<file path="src/rtl/adder_pkg.sv">
// Shared definitions for the adder family: mode encoding and group-count helper.
package adder_pkg;

  // Operation mode captured per transaction.
  typedef enum logic {
    ADD = 1'b0,
    SUB = 1'b1
  } mode_e;

  // Number of carry-skip groups (pipeline stages) for a given width/group size.
  function automatic int num_groups(input int width, input int group);
    return width / group;
  endfunction

endpackage

</file>
<file path="src/rtl/carry_skip_group.sv">
// One carry-skip group: bitwise P/G, ripple chain, skip mux on the carry-out, sum bits.
// Purely combinational; the pipeline registers live in the parent.
module carry_skip_group #(
  parameter int GROUP = 4
) (
  input  logic [GROUP-1:0] a,
  input  logic [GROUP-1:0] b,
  input  logic             cin,
  output logic [GROUP-1:0] sum,
  output logic             cout
);

  logic [GROUP-1:0] p;
  logic [GROUP-1:0] g;
  logic [GROUP:0]   c;
  logic             grp_p;

  assign p     = a ^ b;
  assign g     = a & b;
  assign grp_p = &p;

  // Ripple carry through the group, bit by bit.
  always_comb begin
    c[0] = cin;
    for (int i = 0; i < GROUP; i++) begin
      c[i+1] = g[i] | (p[i] & c[i]);
    end
  end

  assign sum  = p ^ c[GROUP-1:0];
  // When every bit propagates, the incoming carry bypasses the ripple chain.
  assign cout = grp_p ? cin : c[GROUP];

endmodule

</file>
<file path="src/rtl/pipelined_carry_skip_adder.sv">
// Pipelined carry-skip adder/subtractor. Rank 0 captures the operands (with B
// inverted for subtraction), stage k resolves group k from rank k into rank k+1,
// and the last stage loads the output registers. Operand bits above the active
// group ride along (skew) and finished sum bits below it ride along (deskew), so a
// whole transaction leaves in one cycle. A single advance signal stalls everything.
module pipelined_carry_skip_adder
  import adder_pkg::*;
#(
  parameter int WIDTH = 16,
  parameter int GROUP = 4
) (
  input  logic           clk,
  input  logic           rst,
  input  logic           in_valid,
  output logic           in_ready,
  input  logic [WIDTH:1] A,
  input  logic [WIDTH:1] B,
  input  logic           Cin,
  input  logic           Sub,
  output logic           out_valid,
  input  logic           out_ready,
  output logic [WIDTH:1] S,
  output logic           Cout,
  output logic           Ovf
);

  localparam int NUM_GROUPS = num_groups(WIDTH, GROUP);

  if (WIDTH % GROUP != 0) begin : g_bad_group
    $error("WIDTH must be a multiple of GROUP");
  end

  logic                                advance;
  logic                                sub_mode;
  logic [NUM_GROUPS-1:0]               vld_p;
  logic [WIDTH:1]                      a_p [NUM_GROUPS];
  logic [WIDTH:1]                      b_p [NUM_GROUPS];
  logic [WIDTH:1]                      s_p [NUM_GROUPS];
  logic [NUM_GROUPS-1:0]               c_p;
  logic [NUM_GROUPS-1:0][GROUP-1:0]    gsum;
  logic [NUM_GROUPS-1:0]               gcout;
  logic [WIDTH:1]                      s_next [NUM_GROUPS];
  logic                                c_into_msb;
  logic                                vld_out;
  logic [WIDTH:1]                      s_out;
  logic                                cout_out;
  logic                                ovf_out;

  assign advance   = !vld_out | out_ready;
  assign in_ready  = advance;
  assign out_valid = vld_out;
  assign S         = s_out;
  assign Cout      = cout_out;
  assign Ovf       = ovf_out;
  assign sub_mode  = (mode_e'(Sub) == SUB);

  // Stage k: group k adds its slice of rank k using the carry registered from stage k-1.
  for (genvar k = 0; k < NUM_GROUPS; k++) begin : g_stage
    carry_skip_group #(
      .GROUP(GROUP)
    ) u_grp (
      .a   (a_p[k][k*GROUP+GROUP : k*GROUP+1]),
      .b   (b_p[k][k*GROUP+GROUP : k*GROUP+1]),
      .cin (c_p[k]),
      .sum (gsum[k]),
      .cout(gcout[k])
    );
  end

  // Merge each stage's fresh group sum into the sum bits already completed below it.
  always_comb begin
    for (int k = 0; k < NUM_GROUPS; k++) begin
      s_next[k] = s_p[k];
      s_next[k][k*GROUP+1 +: GROUP] = gsum[k];
    end
  end

  // Carry into the top bit, recovered from the top bit's operands and sum.
  assign c_into_msb = a_p[NUM_GROUPS-1][WIDTH] ^ b_p[NUM_GROUPS-1][WIDTH]
                    ^ gsum[NUM_GROUPS-1][GROUP-1];

  // Datapath ranks: operand capture with mode folding, then skew/deskew shifting.
  always_ff @(posedge clk) begin
    if (advance) begin
      a_p[0] <= A;
      b_p[0] <= sub_mode ? ~B : B;
      c_p[0] <= sub_mode ? 1'b1 : Cin;
      s_p[0] <= '0;
      for (int k = 1; k < NUM_GROUPS; k++) begin
        a_p[k] <= a_p[k-1];
        b_p[k] <= b_p[k-1];
        c_p[k] <= gcout[k-1];
        s_p[k] <= s_next[k-1];
      end
    end
  end

  // Per-rank valid bits travel with the data; a cycle without in_valid is a bubble.
  always_ff @(posedge clk) begin
    if (rst) begin
      vld_p <= '0;
    end else if (advance) begin
      vld_p[0] <= in_valid;
      for (int k = 1; k < NUM_GROUPS; k++) begin
        vld_p[k] <= vld_p[k-1];
      end
    end
  end

  // Output registers: hold while the consumer stalls, cleared by reset.
  always_ff @(posedge clk) begin
    if (rst) begin
      vld_out  <= 1'b0;
      s_out    <= '0;
      cout_out <= 1'b0;
      ovf_out  <= 1'b0;
    end else if (advance) begin
      vld_out  <= vld_p[NUM_GROUPS-1];
      s_out    <= s_next[NUM_GROUPS-1];
      cout_out <= gcout[NUM_GROUPS-1];
      ovf_out  <= c_into_msb ^ gcout[NUM_GROUPS-1];
    end
  end

endmodule

</file>
<file path="config.mk">
export PLATFORM = ihp-sg13g2
export DESIGN_NAME = pipelined_carry_skip_adder
export DESIGN_NICKNAME = d
export VERILOG_FILES = /design/src/rtl/adder_pkg.sv /design/src/rtl/carry_skip_group.sv /design/src/rtl/pipelined_carry_skip_adder.sv
export SDC_FILE = /design/constraint.sdc
export NUM_CORES = 1
export LEC_CHECK = 0
export BUFFER_PORTS_ARGS = -buffer_cell sg13g2_buf_4
export CAP_MARGIN = 20
export CORE_MARGIN = 25
export CORE_UTILIZATION = 59
export CTS_BUF_LIST = sg13g2_buf_2 sg13g2_buf_4 sg13g2_buf_8
export CTS_CLUSTER_SIZE = 5
export DETAILED_ROUTE_END_ITERATION = 12
export PLACE_DENSITY = 0.83
export SYNTH_ARGS = -nofsm -noshare
export SYNTH_HDL_FRONTEND = slang
export SYNTH_SLANG_ARGS = --single-unit
</file>
<file path="constraint.sdc">
create_clock -name clk -period 1.15 [get_ports clk]
set_input_delay 0.0575 -clock clk [delete_from_list [all_inputs] [get_ports clk]]
set_output_delay 0.0575 -clock clk [all_outputs]
set_load 0.05 [all_outputs]
</file>
<file path="ihp-sg13g2_excerpts/config.mk">
# From ihp-sg13g2/config.mk (excerpt)
# The design's config.mk overrides what is set with ?=.
export DONT_USE_CELLS += \
sg13g2_lgcp_1 \
sg13g2_sighold \
sg13g2_slgcp_1 \
sg13g2_dfrbp_2
export MIN_ROUTING_LAYER    ?= Metal2
export MAX_ROUTING_LAYER    ?= Metal5
</file>
<file path="ihp-sg13g2_excerpts/tech.lef">
# From ihp-sg13g2/lef/sg13g2_tech.lef (excerpt)
LAYER Metal1
  TYPE ROUTING ;
  DIRECTION HORIZONTAL ;
  PITCH 0.42 ;
  WIDTH 0.16 ;
END Metal1
LAYER Metal2
  TYPE ROUTING ;
  DIRECTION VERTICAL ;
  PITCH 0.48 ;
  WIDTH 0.20 ;
END Metal2
LAYER Metal3
  TYPE ROUTING ;
  DIRECTION HORIZONTAL ;
  PITCH 0.42 ;
  WIDTH 0.20 ;
END Metal3
LAYER Metal4
  TYPE ROUTING ;
  DIRECTION VERTICAL ;
  PITCH 0.48 ;
  WIDTH 0.20 ;
END Metal4
LAYER Metal5
  TYPE ROUTING ;
  DIRECTION HORIZONTAL ;
  PITCH 0.42 ;
  WIDTH 0.20 ;
END Metal5
# From ihp-sg13g2/lef/sg13g2_stdcell.lef (excerpt)
SITE CoreSite
  CLASS CORE ;
  SIZE 0.48 BY 3.78 ;
END CoreSite
</file>
<file path="ihp-sg13g2_excerpts/setRC.tcl">
# From ihp-sg13g2/setRC.tcl (excerpt)
# kohm/um and pF/um, for estimates until the routed wires are extracted.
set_layer_rc -layer Metal2 -resistance 2.53519E-03 -capacitance 1.69121E-04
set_layer_rc -layer Metal3 -resistance 1.54329E-03 -capacitance 1.82832E-04
set_layer_rc -layer Metal4 -resistance 6.31424E-04 -capacitance 1.66454E-04
set_layer_rc -layer Metal5 -resistance 6.84051E-04 -capacitance 8.57431E-05
set_wire_rc -signal -resistance 2.07259E-03 -capacitance 1.73072E-04
set_wire_rc -clock -resistance 2.48603E-03 -capacitance 1.44812E-04
</file>
<file path="ihp-sg13g2_excerpts/cells.lib">
/* Excerpt of the cell library that the flow read, with its values unchanged. It holds, for a
   selection of cell families, the type with the most instances after synthesis of the first run. It
   also covers part of the worst setup path after synthesis of the first run. Delay tables are given
   for some arcs of that path, cut to the rows and columns near its slews and loads. Of an arc's
   conditions, only those that set its delay on the path are kept. Everything else is left out. */
/* ihp-sg13g2/lib/sg13g2_stdcell_typ_1p20V_25C.lib */
library (sg13g2_stdcell_typ_1p20V_25C) {
  delay_model : table_lookup;
  capacitive_load_unit (1,pf);
  leakage_power_unit : "1pW";
  time_unit : "1ns";
  voltage_unit : "1V";
  nom_temperature : 25;
  nom_voltage : 1.2;
  operating_conditions (sg13g2_stdcell_typ_1p20V_25C) {
    process : 1;
    temperature : 25;
    voltage : 1.2;
  }
  lu_table_template (TIMING_DELAY_7x7ds1) {
    variable_1 : input_net_transition;
    variable_2 : total_output_net_capacitance;
  }
  cell (sg13g2_a221oi_1) {
    area : 14.5152;
    pin (Y) {
      direction : "output";
      function : "!((A1*A2)+(B1*B2)+C1)";
      timing () {
        related_pin : "B2";
        timing_sense : negative_unate;
        timing_type : combinational;
        when : "(A1 * !A2 * B1 * !C1)";
        cell_rise (TIMING_DELAY_7x7ds1) {
          index_1 ("0.0966, 0.174, 0.3294");
          index_2 ("0.001, 0.0234");
          values ( \
            "0.136267, 0.33759", \
            "0.157489, 0.364341", \
            "0.190059, 0.415989" \
          );
        }
      }
    }
    pin (A1) {
      direction : "input";
      capacitance : 0.00296655;
    }
    pin (A2) {
      direction : "input";
      capacitance : 0.00300247;
    }
    pin (B1) {
      direction : "input";
      capacitance : 0.00292453;
    }
    pin (B2) {
      direction : "input";
      capacitance : 0.00302059;
    }
    pin (C1) {
      direction : "input";
      capacitance : 0.0028559;
    }
  }
  cell (sg13g2_buf_2) {
    area : 9.072;
    pin (X) {
      direction : "output";
      function : "A";
      timing () {
        related_pin : "A";
        timing_sense : positive_unate;
        timing_type : combinational;
        cell_fall (TIMING_DELAY_7x7ds1) {
          index_1 ("0.0186, 0.0966");
          index_2 ("0.001, 0.0468, 0.078");
          values ( \
            "0.0610477, 0.122568, 0.157706", \
            "0.0973287, 0.160149, 0.195372" \
          );
        }
      }
    }
    pin (A) {
      direction : "input";
      capacitance : 0.00261926;
    }
  }
  cell (sg13g2_dfrbpq_1) {
    area : 48.9888;
    cell_leakage_power : 510.516;
    pin (Q) {
      direction : "output";
      function : "IQ";
      timing () {
        related_pin : "CLK";
        timing_sense : non_unate;
        timing_type : rising_edge;
        cell_rise (TIMING_DELAY_7x7ds1) {
          index_1 ("0.0186, 0.0966");
          index_2 ("0.039, 0.0648, 0.108");
          values ( \
            "0.264872, 0.336742, 0.456284", \
            "0.303134, 0.374646, 0.494267" \
          );
        }
      }
    }
    pin (CLK) {
      direction : "input";
      capacitance : 0.00276968;
    }
    pin (D) {
      direction : "input";
      capacitance : 0.00141962;
    }
    pin (RESET_B) {
      direction : "input";
      capacitance : 0.00508666;
    }
    ff (IQ,IQN) {
      clear : "RESET_B'";
      clocked_on : "CLK";
      next_state : "D";
    }
  }
  cell (sg13g2_inv_1) {
    area : 5.4432;
    pin (Y) {
      direction : "output";
      function : "!(A)";
      timing () {
        related_pin : "A";
        timing_sense : negative_unate;
        timing_type : combinational;
        cell_fall (TIMING_DELAY_7x7ds1) {
          index_1 ("0.0186, 0.0966");
          index_2 ("0.001, 0.0234, 0.039");
          values ( \
            "0.0198838, 0.0721482, 0.106608", \
            "0.0396842, 0.11785, 0.155482" \
          );
        }
      }
    }
    pin (A) {
      direction : "input";
      capacitance : 0.00286745;
    }
  }
  cell (sg13g2_mux2_1) {
    area : 18.144;
    cell_leakage_power : 246.339;
    pin (X) {
      direction : "output";
      function : "(!S*A0)+(S*A1)";
    }
    pin (A0) {
      direction : "input";
      capacitance : 0.00278055;
    }
    pin (A1) {
      direction : "input";
      capacitance : 0.00288461;
    }
    pin (S) {
      direction : "input";
      capacitance : 0.00505031;
    }
  }
  cell (sg13g2_nand2_1) {
    area : 7.2576;
    cell_leakage_power : 81.2456;
    pin (Y) {
      direction : "output";
      function : "!(A*B)";
    }
    pin (A) {
      direction : "input";
      capacitance : 0.00288593;
    }
    pin (B) {
      direction : "input";
      capacitance : 0.00297812;
    }
  }
  cell (sg13g2_nor2b_1) {
    area : 9.072;
    pin (Y) {
      direction : "output";
      function : "!(A+!B_N)";
      timing () {
        related_pin : "B_N";
        timing_sense : positive_unate;
        timing_type : combinational;
        cell_rise (TIMING_DELAY_7x7ds1) {
          index_1 ("0.174, 0.3294");
          index_2 ("0.001, 0.0234");
          values ( \
            "0.126989, 0.258726", \
            "0.15766, 0.290193" \
          );
        }
      }
    }
    pin (A) {
      direction : "input";
      capacitance : 0.00292348;
    }
    pin (B_N) {
      direction : "input";
      capacitance : 0.00226593;
    }
  }
  cell (sg13g2_o21ai_1) {
    area : 9.072;
    cell_leakage_power : 126.64;
    pin (Y) {
      direction : "output";
      function : "!((A1+A2)*B1)";
    }
    pin (A1) {
      direction : "input";
      capacitance : 0.00337155;
    }
    pin (A2) {
      direction : "input";
      capacitance : 0.0033406;
    }
    pin (B1) {
      direction : "input";
      capacitance : 0.00320963;
    }
  }
  cell (sg13g2_xnor2_1) {
    area : 14.5152;
    cell_leakage_power : 194.767;
    pin (Y) {
      direction : "output";
      function : "!(A^B)";
    }
    pin (A) {
      direction : "input";
      capacitance : 0.00562179;
    }
    pin (B) {
      direction : "input";
      capacitance : 0.00508831;
    }
  }
}
</file>
Word-level counts from Yosys, hierarchy flattened
Memories as Yosys holds them, arrays and structs flattened. A register that Yosys moved wholly into a read port is not among the register bits.
Index checks and enable logic that the tools add are counted.
Widths: inputs -> output; s select.
{"block": "totals", "ram_bits": 192, "register_bits": 27, "memories": 3, "input_bits": 38, "out_inout_bits": 20, "word_cells": 71}
{"name": "a_p", "words": 4, "width": 16, "read_ports": 4, "rd_ports_with_merged_regs": 0, "write_ports": 4, "line_no": "pipelined_carry_skip_adder.sv:36", "rtl": "logic [WIDTH:1] a_p [NUM_GROUPS];"}
{"name": "b_p", "words": 4, "width": 16, "read_ports": 4, "rd_ports_with_merged_regs": 0, "write_ports": 4, "line_no": "pipelined_carry_skip_adder.sv:37", "rtl": "logic [WIDTH:1] b_p [NUM_GROUPS];"}
{"name": "s_p", "words": 4, "width": 16, "read_ports": 4, "rd_ports_with_merged_regs": 1, "write_ports": 4, "line_no": "pipelined_carry_skip_adder.sv:38", "rtl": "logic [WIDTH:1] s_p [NUM_GROUPS];"}
{"block": "op_classes", "n_mux": 7, "n_reduce_logical": 5, "n_bitwise": 49}
{"operator": "$xor 4x4->4", "n": 8}
{"operator": "$or 1x1->1", "n": 17}
{"operator": "$and 1x1->1", "n": 16}
{"operator": "$and 4x4->4", "n": 4}
{"operator": "$mux 16", "n": 1}
{"operator": "$not 16->16", "n": 1}
{"operator": "$reduce_and 4->1", "n": 4}
{"operator": "$mux 1", "n": 6}
{"operator": "$xor 1x1->1", "n": 3}
{"operator": "$logic_not 1->1", "n": 1}

Longest topological paths before layout
Gate-level depths: netlist of the first run.
{"block": "logic_depth", "ltp_word": 11, "ltp_mapped": 6}

By module
From an unflattened synthesis of the first run, not the netlist that was laid out.
{"block": "unflattened", "cells_unflattened": 458, "area_unflattened_um2": 10693.9}
{"mod": "pipelined_carry_skip_adder", "cells_each": 370, "area_each_um2": 9736.1, "instances": 1}
{"mod": "carry_skip_group", "cells_each": 22, "area_each_um2": 239.5, "instances": 4}

Worst setup path after synthesis of the first run
No wires, ideal clock.
{"block": "synth_timing", "path_kind": "reg-to-reg", "from": "reg vld_out (netlist: out_valid)", "to": "mem s_p[3][11] (netlist name)", "n_path_buf": 2, "slack_ns": 0.069, "path_stages_with_launch": 6, "arrival_ns": 0.941, "cell_sequence": "dfrbpq_1 nor2b_1 inv_1 buf_2 buf_2 a221oi_1"}
{"item": "start: declaration", "line_no": "pipelined_carry_skip_adder.sv:44", "rtl": "logic vld_out;"}
{"item": "start signal: assignment", "line_no": "pipelined_carry_skip_adder.sv:118", "rtl": "vld_out <= vld_p[NUM_GROUPS-1];"}
{"item": "end: declaration", "line_no": "pipelined_carry_skip_adder.sv:38"}

Worst setup path in the final report of the first run
{"block": "layout_timing", "from": "reg c_p[3]", "to": "reg ovf_out (netlist: Ovf)"}
{"block": "layout_between", "elab_chain_cells": 10}
{"item": "start: declaration", "line_no": "pipelined_carry_skip_adder.sv:39", "rtl": "logic [NUM_GROUPS-1:0] c_p;"}
{"item": "start signal: indexed assignment", "line_no": "pipelined_carry_skip_adder.sv:92", "rtl": "c_p[k] <= gcout[k-1];"}
{"item": "$and 1x1->1", "line_no": "carry_skip_group.sv:26", "rtl": "c[i+1] = g[i] | (p[i] & c[i]);"}
{"item": "$or 1x1->1", "line_no": "carry_skip_group.sv:26"}
{"item": "$and 1x1->1", "line_no": "carry_skip_group.sv:26"}
{"item": "$or 1x1->1", "line_no": "carry_skip_group.sv:26"}
{"item": "$and 1x1->1", "line_no": "carry_skip_group.sv:26"}
{"item": "$or 1x1->1", "line_no": "carry_skip_group.sv:26"}
{"item": "$and 1x1->1", "line_no": "carry_skip_group.sv:26"}
{"item": "$or 1x1->1", "line_no": "carry_skip_group.sv:26"}
{"item": "$mux 1", "line_no": "carry_skip_group.sv:32", "rtl": "assign cout = grp_p ? cin : c[GROUP];"}
{"item": "$xor 1x1->1 (*)", "line_no": "pipelined_carry_skip_adder.sv:121", "rtl": "ovf_out <= c_into_msb ^ gcout[NUM_GROUPS-1];"}
{"item": "end signal: assignment", "line_no": "pipelined_carry_skip_adder.sv:121"}
{"item": "end: declaration", "line_no": "pipelined_carry_skip_adder.sv:47", "rtl": "logic ovf_out;"}
Every way passes the cells marked *; elsewhere a longest branch is shown, timed or not.
A chain may end at the register's enable or synchronous reset.

Cells and area after synthesis of the first run, for the excerpt's cell types
{"cell": "dfrbpq_1", "n": 131, "area_um2": 6417.5}
{"cell": "mux2_1", "n": 73, "area_um2": 1324.5}
{"cell": "nand2_1", "n": 71, "area_um2": 515.3}
{"cell": "o21ai_1", "n": 38, "area_um2": 344.7}
{"cell": "xnor2_1", "n": 37, "area_um2": 537.1}
{"cell": "buf_2", "n": 14, "area_um2": 127.0}
{"cell": "inv_1", "n": 13, "area_um2": 70.8}
{"cell": "a221oi_1", "n": 6, "area_um2": 87.1}
{"cell": "nor2b_1", "n": 1, "area_um2": 9.1}
{"cell": "other types (20)", "n": 96, "area_um2": 957.8}
{"cell": "all cells", "n": 480, "area_um2": 10390.9}

Worst setup path after synthesis of the first run, arc by arc
No wires, ideal clock.
{"block": "synth_launch", "path_kind": "reg-to-reg", "launch_clock_arrival_ns": 0.0000}
{"cell": "dfrbpq_1", "pins": "CLK -> Q", "edge_in_out": "rise -> rise", "in_slew_ns": 0.0000, "fanout": 2, "load_pF": 0.0523, "arc_delay_ns": 0.2928, "out_arrival_ns": 0.2928}
{"cell": "nor2b_1", "pins": "B_N -> Y", "edge_in_out": "rise -> rise", "in_slew_ns": 0.2189, "fanout": 2, "load_pF": 0.0056, "arc_delay_ns": 0.1628, "out_arrival_ns": 0.4557}
{"cell": "inv_1", "pins": "A -> Y", "edge_in_out": "rise -> fall", "in_slew_ns": 0.0670, "fanout": 4, "load_pF": 0.0093, "arc_delay_ns": 0.0574, "out_arrival_ns": 0.5131}
{"cell": "buf_2", "pins": "A -> X", "edge_in_out": "fall -> fall", "in_slew_ns": 0.0432, "fanout": 10, "load_pF": 0.0258, "arc_delay_ns": 0.1060, "out_arrival_ns": 0.6191}
{"cell": "buf_2", "pins": "A -> X", "edge_in_out": "fall -> fall", "in_slew_ns": 0.0521, "fanout": 10, "load_pF": 0.0778, "arc_delay_ns": 0.1737, "out_arrival_ns": 0.7928}
{"cell": "a221oi_1", "pins": "B2 -> Y", "edge_in_out": "fall -> rise", "in_slew_ns": 0.1278, "fanout": 1, "load_pF": 0.0014, "arc_delay_ns": 0.1486, "out_arrival_ns": 0.9413}
{"block": "synth_capture", "arrival_ns": 0.9413, "required_time_ns": 1.0099, "slack_ns": 0.0686}

==> flow_metrics.tcl, run 1 <==
set metrics [dict create \
    dpl.cell_count 679 \
    path_buf_inv 1 \
    drtAntennaViolNets 0 \
    slowest_stage "dfrbpq_2" \
    syn_area_per_cell_um2 21.6 \
    hold_slack_ns 0.186 \
    cp.required_ns 1.45 \
    hold_violations 0 \
    taps 0 \
    coreArea_um2 17000 \
    min_path_cells 4 \
    dieArea_um2 33400 \
    r2r_end "Ovf" \
    r2r_setup_slack_ns 0.03 \
    final_layout_size_suffix_gt1_frac 0.173 \
    crit_cells 6 \
    grt_max_degree 17 \
    final_area_um2 13900 \
    synth_cell_type_count 29 \
    cp_top_family "compound AO/OA/AOI/OAI gates" \
    clock_sinks 131 \
    htree_levels 5 \
    failed_checks "max-fanout violations" \
    r2r-start "c_p[3]" \
    cts_buffers 49 \
    final_net_count 813 \
    cp_max_fo 4 \
    antenna_found_initial 0 \
    grt_pass1_wl_mm 27.2 \
    power_density_nw_per_um2 839 \
    netlist_area_um2 10400 \
    grt_overflow 0 \
    yosysTopAreaCellShare 0.618 \
    vdd_ir_drop_max_mv 19.2 \
    start_util 0.613 \
    hpwl_mm 11.8 \
    clk_pin_slew_ns 0.04 \
    fin_crit_sh 0.976 \
    end_kind "register" \
    multi_input_comb_area_um2 3640 \
    drc 0 \
    critPathLaunchType "register" \
    grt_pass1_vias 4302 \
    setup_viol 0 \
    drtIter0Drc 146 \
    viasPerCell 5.18 \
    synth_area_leaders "dfrbpq_1 (62%), mux2_1 (13%), xnor2_1 (5.2%)" \
    synthCells 480 \
    post_layout_nonfiller_instances 776 \
    first_pass_iters 4 \
    die_h_um 183 \
    gp_congestion 0.506 \
    ys_seq_elements 131 \
    yosysWarnings 2 \
    arrival_ns 1.43 \
    cp_slowest_stage_delay_ns 0.22 \
    clk_path_buf_depth 3 \
    setup-tns-final_ns 0 \
    n_antenna_cell 0 \
    nFillCells 579 \
    yosysSeqAreaShare 0.618 \
    slew_headroom 0.918 \
    crit_start "c_p[3]" \
    drv_fanout 1 \
    worst_pin_slew_ns 0.207 \
    syn_to_final_growth_pct 33.9 \
    hold_class "input pin to register" \
    port_buffers 57 \
    crit_chain "a21oi_2, o21ai_1, a21o_1, buf_1, and4_1, nor4_2" \
    synth_ff_type "dfrbpq_1" \
    placed_cell_area_um2 12300 \
    rows 34 \
    outcome "finished with violations" \
    worstSetupPathType "register to register" \
    holdCritStartpoint "in_valid" \
    ff_latch_area_um2 6420 \
    max_cap_violations 0 \
    die_x_um 183 \
    max_freq_mhz 891 \
    ios 58 \
    wl_mm 16.8 \
    final.setup_skew_ns 0.0106 \
    cts.root.buffer_cell "buf_4" \
    fin_crit_ns 1.12 \
    vias 4020 \
    rr_worst_depth 6 \
    wl_per_cell_um 21.7 \
    hold_end "vld_p[0]" \
    cts_tree "done" \
    leakagePower_nw 311 \
    grt_use_total 0.0701 \
    maxSlewViolCount 0 \
    yosysTopAreaCell "dfrbpq_1" \
    clock_latency_ns 0.43 \
]
==> worst register-to-register path: cells and delay by family, from the launching register on <==
kind,cells,stage delay [ns]
buffers and inverters,1,0.10
and+or+nand+nor,2,0.21
AOI/OAI and AO/OA,3,0.48
DFF,1,0.22
==> cell families after synthesis <==
kind of cell / synth area share
DFF: 0.618
and+or+nand+nor: 0.0831
AOI/OAI and AO/OA: 0.0763
muxes: 0.127
xor gates and xnor gates: 0.0629
buffers and inverters: 0.0320
other: 0.000698
==> cells in the final DEF, fill, tap and decap left out, types with 5 or more instances in the layout <==
cell type and instances:
buf_1 26, a21oi_1 28, buf_4 90, nor3_1 6, buf_2 11, nand2_1 71
buf_8 24, mux2_1 73, nor2_1 10, or2_1 5, dlygate4sd3_1 40, xnor2_1 37
tiehi 131, nand3_1 5, inv_1 15, xor2_1 8, a221oi_1 6, a22oi_1 5
dfrbpq_1 128, o21ai_1 38
==> cells in the mapped netlist, types with 3 or more instances <==
cell / number
buf_2: 14
a21o_1: 3
or2_1: 5
xor2_1: 8
nor2_1: 10
a221oi_1: 6
nor3_1: 6
buf_1: 12
a21oi_1: 28
nand3_1: 5
inv_1: 13
xnor2_1: 37
o21ai_1: 38
a22oi_1: 5
dfrbpq_1: 131
nand2_1: 71
mux2_1: 73
==> flip-flops by register name, summed over array words and instances (netlist names) <==
signal and cells:
out_valid 1, S 16, c_p 4, Ovf 1
vld_p 4, Cout 1, b_p 40, s_p 24
a_p 40
==> where the power goes <==
part	internal (mW)	switching, mW
Clock	2.07	1.27
Combinational	0.635	0.595
Sequential	6.84	0.264
Total	9.55	2.13
==> final cells by class <==
class | instances | area share
Tie cell | 131 | 0.0683
Clock buffer | 49 | 0.0615
Sequential cell | 131 | 0.461
Timing Repair Buffer | 142 | 0.141
Multi-Input combinational cell | 307 | 0.261
Inverter | 13 | 0.00548
Clock inverter | 3 | 0.00117
==> repair_timing <==
action,in CTS,in global routing
setup buffers,0,5
endpoints found under the setup margin,1,3
hold buffers,40,0
pin swaps,0,2
gates resized for setup,7,5
hold endpoints to repair,50,0
==> stage by stage <==
step	setup slack [ns]	total power, mW	util
floorplan	0.0686	7.88	-
global placement	0.138	8.21	0.725
detailed placement	0.0592	8.27	0.725
CTS	0.00905	11.7	0.817
global route	-0.0241	12.1	0.820
finish	0.0271	11.7	0.820
==> worst max path at each step <==
stage / slack (ns) / endpoint
after floorplan: 0.07 / s_p[3][11]
after global placement: 0.14 / a_p[1][12]
after detailed placement: 0.06 / Ovf
after CTS: 0.009 / in_ready
after global routing: -0.02 / Ovf
final: 0.03 / Ovf
==> per-layer routing <==
layer	track usage	routed length [µm]	up-vias
Metal3	0.105	6930	58
Metal1	-	-	2207
Metal4	0.000535	262	0
Metal5	0	0	-
Metal2	0.184	9650	1755
Power figures use the tool's default switching activity.
==> run 2, diff against run 1 <==
--- a/config.mk
+++ b/config.mk
@@ -8,11 +8,10 @@
 export BUFFER_PORTS_ARGS = -buffer_cell sg13g2_buf_4
 export CAP_MARGIN = 20
 export CORE_MARGIN = 25
-export CORE_UTILIZATION = 59
+export CORE_UTILIZATION = 32
 export CTS_BUF_LIST = sg13g2_buf_2 sg13g2_buf_4 sg13g2_buf_8
 export CTS_CLUSTER_SIZE = 5
 export DETAILED_ROUTE_END_ITERATION = 12
-export PLACE_DENSITY = 0.83
 export SYNTH_ARGS = -nofsm -noshare
 export SYNTH_HDL_FRONTEND = slang
 export SYNTH_SLANG_ARGS = --single-unit
==> constraint.sdc (replaced) <==
create_clock -name clk -period 1.3 [get_ports clk]
set_input_delay 0.065 -clock clk [delete_from_list [all_inputs] [get_ports clk]]
set_output_delay 0.065 -clock clk [all_outputs]
set_load 0.05 [all_outputs]
==> flow_metrics.tcl, run 2 (synthesis results as in run 1) <==
set metrics [dict create \
    holdCritStartpoint "B[16]" \
    setup_viol 0 \
    grt_use_total 0.0424 \
    final_util 0.438 \
    taps 0 \
    fin_crit_sh 0.893 \
    die_h_um 230 \
    hold_end "b_p[0][15]" \
    maxUsedRoutingLayer "Metal4" \
    hold_violations 0 \
    cts.root.buffer_cell "buf_8" \
    clk_pin_slew_ns 0.02 \
    power_mw 11.4 \
    most-common-layout-cells "dfrbpq_1 (131), tiehi (131), mux2_1 (73), nand2_1 (71), buf_4 (60)" \
    syn_to_final_growth_pct 34.3 \
    slew_headroom 0.899 \
    arrival_ns 1.10 \
    vias 3744 \
    first_pass_iters 4 \
    cts_tree "done" \
    maxSlewViolCount 0 \
    min_path_cells 3 \
    rows 47 \
    leakagePower_nw 1220 \
    start_util 0.326 \
    power_frac_clock 0.356 \
    max_freq_mhz 861 \
    viasPerCell 4.89 \
    top_regs "a_p: 40 flops, b_p: 40 flops, s_p: 24 flops" \
    cp_max_fo 8 \
    final_layout_size_suffix_gt1_frac 0.161 \
    die_x_um 230 \
    wl_metal2_mm 8.37 \
    drtIter0Drc 115 \
    dieArea_um2 53000 \
    drv_fanout 1 \
    setup-tns-final_ns 0 \
    fin_crit_ns 1.16 \
    pwr-share-seq 0.552 \
    power_density_nw_per_um2 815 \
    grt_overflow 0 \
    worst_pin_slew_ns 0.253 \
    r2r_end "Cout" \
    grt_max_degree 17 \
    htree_levels 5 \
    outcome "finished with violations" \
    switchingPower_mw 2.02 \
    max_cap_violations 0 \
    grt_pass1_vias 4106 \
    final.setup_skew_ns 0.00842 \
    wl_per_cell_um 20.6 \
    cts_setup_buffers 0 \
    critPathLaunchType "register" \
    clk_path_buf_depth 3 \
    nFillCells 1879 \
    vdd_ir_drop_max_mv 17.8 \
    clock_sinks 131 \
    wl_metal4_um 55 \
    coreArea_um2 31900 \
    gp_congestion 0.488 \
    intPower_mw 9.36 \
    port_buffers 57 \
    swShare 0.177 \
    failed_checks "max-fanout violations" \
    drtAntennaViolNets 0 \
    end_kind "output port" \
    wl_mm 15.8 \
    grt_pass1_wl_mm 25.4 \
    cp.required_ns 1.24 \
    worstSetupPathType "register to output port" \
    r2r_setup_slack_ns 0.23 \
    comb_power_share 0.092 \
    ios 58 \
    r2r-start "c_p[3]" \
    hold_class "input pin to register" \
    rr_worst_depth 5 \
    drc 0 \
    n_antenna_cell 0 \
    rsz0062_at_grt "false" \
    cts_buffers 49 \
    hpwl_mm 11.8 \
    final_net_count 802 \
    clock_latency_ns 0.31 \
    antenna_found_initial 0 \
    routed-wl-metal3_mm 7.37 \
    post_layout_nonfiller_instances 765 \
    dpl.cell_count 679 \
]
## run 2: changes by cell type in the layout (fill, tap and decap cells not counted), sizes merged
cell         delta
buf             -5
dlygate4sd3     -6
## run 2: worst max-delay path, stage by stage, from the launching register on
cell      delay, ns
dfrbpq_1       0.18
nor2b_2        0.15
inv_2          0.10
buf_4          0.12
buf_2          0.13
buf_4          0.12
## run 2: what timing repair did
| item | CTS | global route |
|---|---|---|
| endpoints found under the hold margin | 32 | 0 |
| resized for setup | 2 | 1 |
| endpoints found under the setup margin | 1 | 1 |
| hold buffers | 34 | 0 |
## run 2: how the worst max path moves through the flow
stage	to	depth (start not counted)	startpoint	slack (ns)
global route	in_ready	5	out_valid	0.04
CTS	in_ready	5	out_valid	0.01
finish	in_ready	5	out_valid	0.14
floorplan	s_p[3][11]	5	out_valid	0.22
detailed placement	b_p[0][10]	6	out_valid	0.14
global placement	b_p[0][10]	6	out_valid	0.21
## run 2: cell type report
type / count / area (µm²) / area share
clock buffers: 49 / 1160 / 0.0828
clock inverters: 3 / 16.3 / 0.00117
repair buffers: 131 / 1710 / 0.122
tie cells: 131 / 951 / 0.0681
flip-flops and latches: 131 / 6420 / 0.460
inverters: 13 / 72.6 / 0.00520
multi-input cells: 307 / 3640 / 0.261
## run 2: metal layers
metal,GRT usage,up-vias
Metal1,-,2189
Metal2,0.0998,1535
Metal3,0.0725,20
Metal4,0,0
Metal5,0,-
## run 2: stage by stage
step	setup WS, ns	cell area, µm²	hold slack, ns
2_1_floorplan	0.219	11300	0.161
3_3_place_gp	0.210	12200	0.231
3_5_place_dp	0.138	12200	0.228
4_1_cts	0.0135	14000	0.0105
5_1_grt	0.0426	14000	0.00286
6_report	0.139	14000	0.00731
## run 2: power by group through the flow
stage	sequential (mW)	combinational, mW	clock, mW
after CTS	6.30	1.06	4.12
after floorplan	6.42	0.553	0
final	6.28	1.05	4.05
after global routing	6.34	1.16	4.32
after global placement	6.32	0.976	0
after detailed placement	6.34	0.988	0
==> run 3, diff against run 2 <==
--- a/config.mk
+++ b/config.mk
@@ -12,6 +12,8 @@
 export CTS_BUF_LIST = sg13g2_buf_2 sg13g2_buf_4 sg13g2_buf_8
 export CTS_CLUSTER_SIZE = 5
 export DETAILED_ROUTE_END_ITERATION = 12
+export GPL_TIMING_DRIVEN = 0
+export REMOVE_ABC_BUFFERS = 1
 export SYNTH_ARGS = -nofsm -noshare
 export SYNTH_HDL_FRONTEND = slang
 export SYNTH_SLANG_ARGS = --single-unit
==> flow_metrics.tcl, run 3 (synthesis results as in run 1) <==
set metrics [dict create \
    die_h_um 230 \
    crit_start "out_valid" \
    crit_chain "nor2b_2, buf_8, buf_2, buf_8, buf_4, buf_4, a21oi_1, a221oi_1" \
    clk_pin_slew_ns 0.02 \
    first_pass_iters 4 \
    grt_overflow 0 \
    r2r-start "out_valid" \
    n_antenna_cell 0 \
    cp-endpoint "c_p[1]" \
    cts.root.buffer_cell "buf_8" \
    clock_latency_ns 0.30 \
    cp_max_fo 8 \
    hpwl_mm 11.9 \
    path_buf_inv 5 \
    power_density_nw_per_um2 788 \
    port_buffers 57 \
    setup-tns-final_ns 0 \
    vias 3795 \
    drtIter0Drc 133 \
    dieArea_um2 53000 \
    intPower_mw 9.37 \
    routed-wl-metal3_mm 7.22 \
    most-common-layout-cells "dfrbpq_1 (131), tiehi (131), mux2_1 (73), nand2_1 (71), buf_4 (63)" \
    rr_worst_depth 8 \
    final.setup_skew_ns 0.00378 \
    nFillCells 1846 \
    power_frac_clock 0.356 \
    gp_congestion 0.477 \
    dpl.cell_count 679 \
    drv_fanout 1 \
    clock_sinks 131 \
    setup_viol 0 \
    wl_mm 16.7 \
    vdd_ir_drop_max_mv 6.46 \
    pwr-share-seq 0.551 \
    r2r_end "c_p[1]" \
    outcome "finished with violations" \
    switchingPower_mw 2.00 \
    final_layout_size_suffix_gt1_frac 0.178 \
    top_regs "a_p: 40 flops, b_p: 40 flops, s_p: 24 flops" \
    hold_class "input pin to register" \
    hold_violations 0 \
    wl_metal4_um 131 \
    grt_use_total 0.0443 \
    start_util 0.326 \
    ios 58 \
    clk_path_buf_depth 3 \
    swShare 0.176 \
    worst_pin_slew_ns 0.326 \
    die_x_um 230 \
    fin_crit_sh 0.900 \
    viasPerCell 4.90 \
    wl_metal2_mm 9.30 \
    wl_per_cell_um 21.5 \
    worstSetupPathType "register to register" \
    cp_top_family "buffers and inverters" \
    leakagePower_nw 1210 \
    slowest_stage "dfrbpq_1" \
    drc 0 \
    slew_headroom 0.870 \
    cp_slowest_stage_delay_ns 0.17 \
    arrival_ns 1.33 \
    max_freq_mhz 855 \
    cts_buffers 49 \
    taps 0 \
    grt_pass1_vias 4187 \
    end_kind "register" \
    antenna_found_initial 0 \
    syn_to_final_growth_pct 38.9 \
    maxSlewViolCount 0 \
    post_layout_nonfiller_instances 775 \
    htree_levels 5 \
    failed_checks "max-fanout violations" \
    cp.required_ns 1.46 \
    grt_pass1_wl_mm 26.3 \
    rsz0062_at_grt "false" \
    fin_crit_ns 1.17 \
    rows 47 \
    critPathLaunchType "register" \
    cts_tree "done" \
    r2r_setup_slack_ns 0.13 \
    grt_max_degree 17 \
    comb_power_share 0.092 \
    crit_cells 8 \
    max_cap_violations 0 \
    final_net_count 812 \
    drtAntennaViolNets 0 \
    coreArea_um2 31900 \
]
-- run 3: worst min-delay path by stage --
| stage | end | cells past startpoint | startpoint | slack [ns] |
|---|---|---|---|---|
| 2_1_floorplan | S[10] | 1 | rst | 0.12 |
| 3_3_place_gp | a_p[0][1] | 3 | A[2] | 0.23 |
| 3_5_place_dp | a_p[0][1] | 3 | A[2] | 0.23 |
| 4_1_cts | b_p[0][10] | 3 | Sub | 0.003 |
| 5_1_grt | b_p[0][10] | 3 | Sub | 0.01 |
| 6_report | b_p[0][10] | 3 | Sub | 0.02 |
-- run 3: power groups by stage --
| stage | sequential, mW | clock, mW | combinational (mW) |
|---|---|---|---|
| 2_1_floorplan | 6.42 | 0 | 0.532 |
| 3_3_place_gp | 6.30 | 0 | 0.965 |
| 3_5_place_dp | 6.32 | 0 | 0.972 |
| 4_1_cts | 6.28 | 4.15 | 1.06 |
| 5_1_grt | 6.32 | 4.34 | 1.16 |
| 6_report | 6.27 | 4.05 | 1.05 |
-- run 3: area by class of cell --
type / count / area, µm² / share of cell area
Tie cell: 131 / 951 / 0.0659
Multi-Input combinational cell: 307 / 3640 / 0.252
Clock buffer: 49 / 1160 / 0.0801
Sequential cell: 131 / 6420 / 0.445
Timing Repair Buffer: 141 / 2170 / 0.150
Clock inverter: 3 / 16.3 / 0.00113
Inverter: 13 / 83.5 / 0.00578
-- run 3: per-layer routing --
metal,GRT usage,share of wire,up-vias
Metal2,0.108,0.56,1560
Metal3,0.0730,0.43,22
Metal5,0,0,-
Metal1,-,-,2213
Metal4,0,0.0079,0
-- run 3: worst min-delay path, stage by stage --
cell and delay [ns]:
buf_4 0.07, xnor2_1 0.08, o21ai_1 0.06
-- run 3: timing repair --
item,4_1_cts,5_1_grt
resized for setup,59,11
setup endpoints to repair,106,50
endpoints found under the hold margin,34,0
hold buffers,35,0
setup buffers,5,5
gates cloned,0,0
-- run 3: stage by stage --
step                      utilization  hold slack, ns  cell area (µm²)  worst slack, ns  total power, mW
after floorplan                     -           0.118            11100            -4.12             6.95
after global placement          0.373           0.228            11900            -6.94             7.27
after detailed placement        0.382           0.232            12200           -0.999             7.29
after CTS                       0.450         0.00334            14400         -0.00347             11.5
after global routing            0.452          0.0117            14400           0.0247             11.8
final                           0.452          0.0218            14400            0.130             11.4
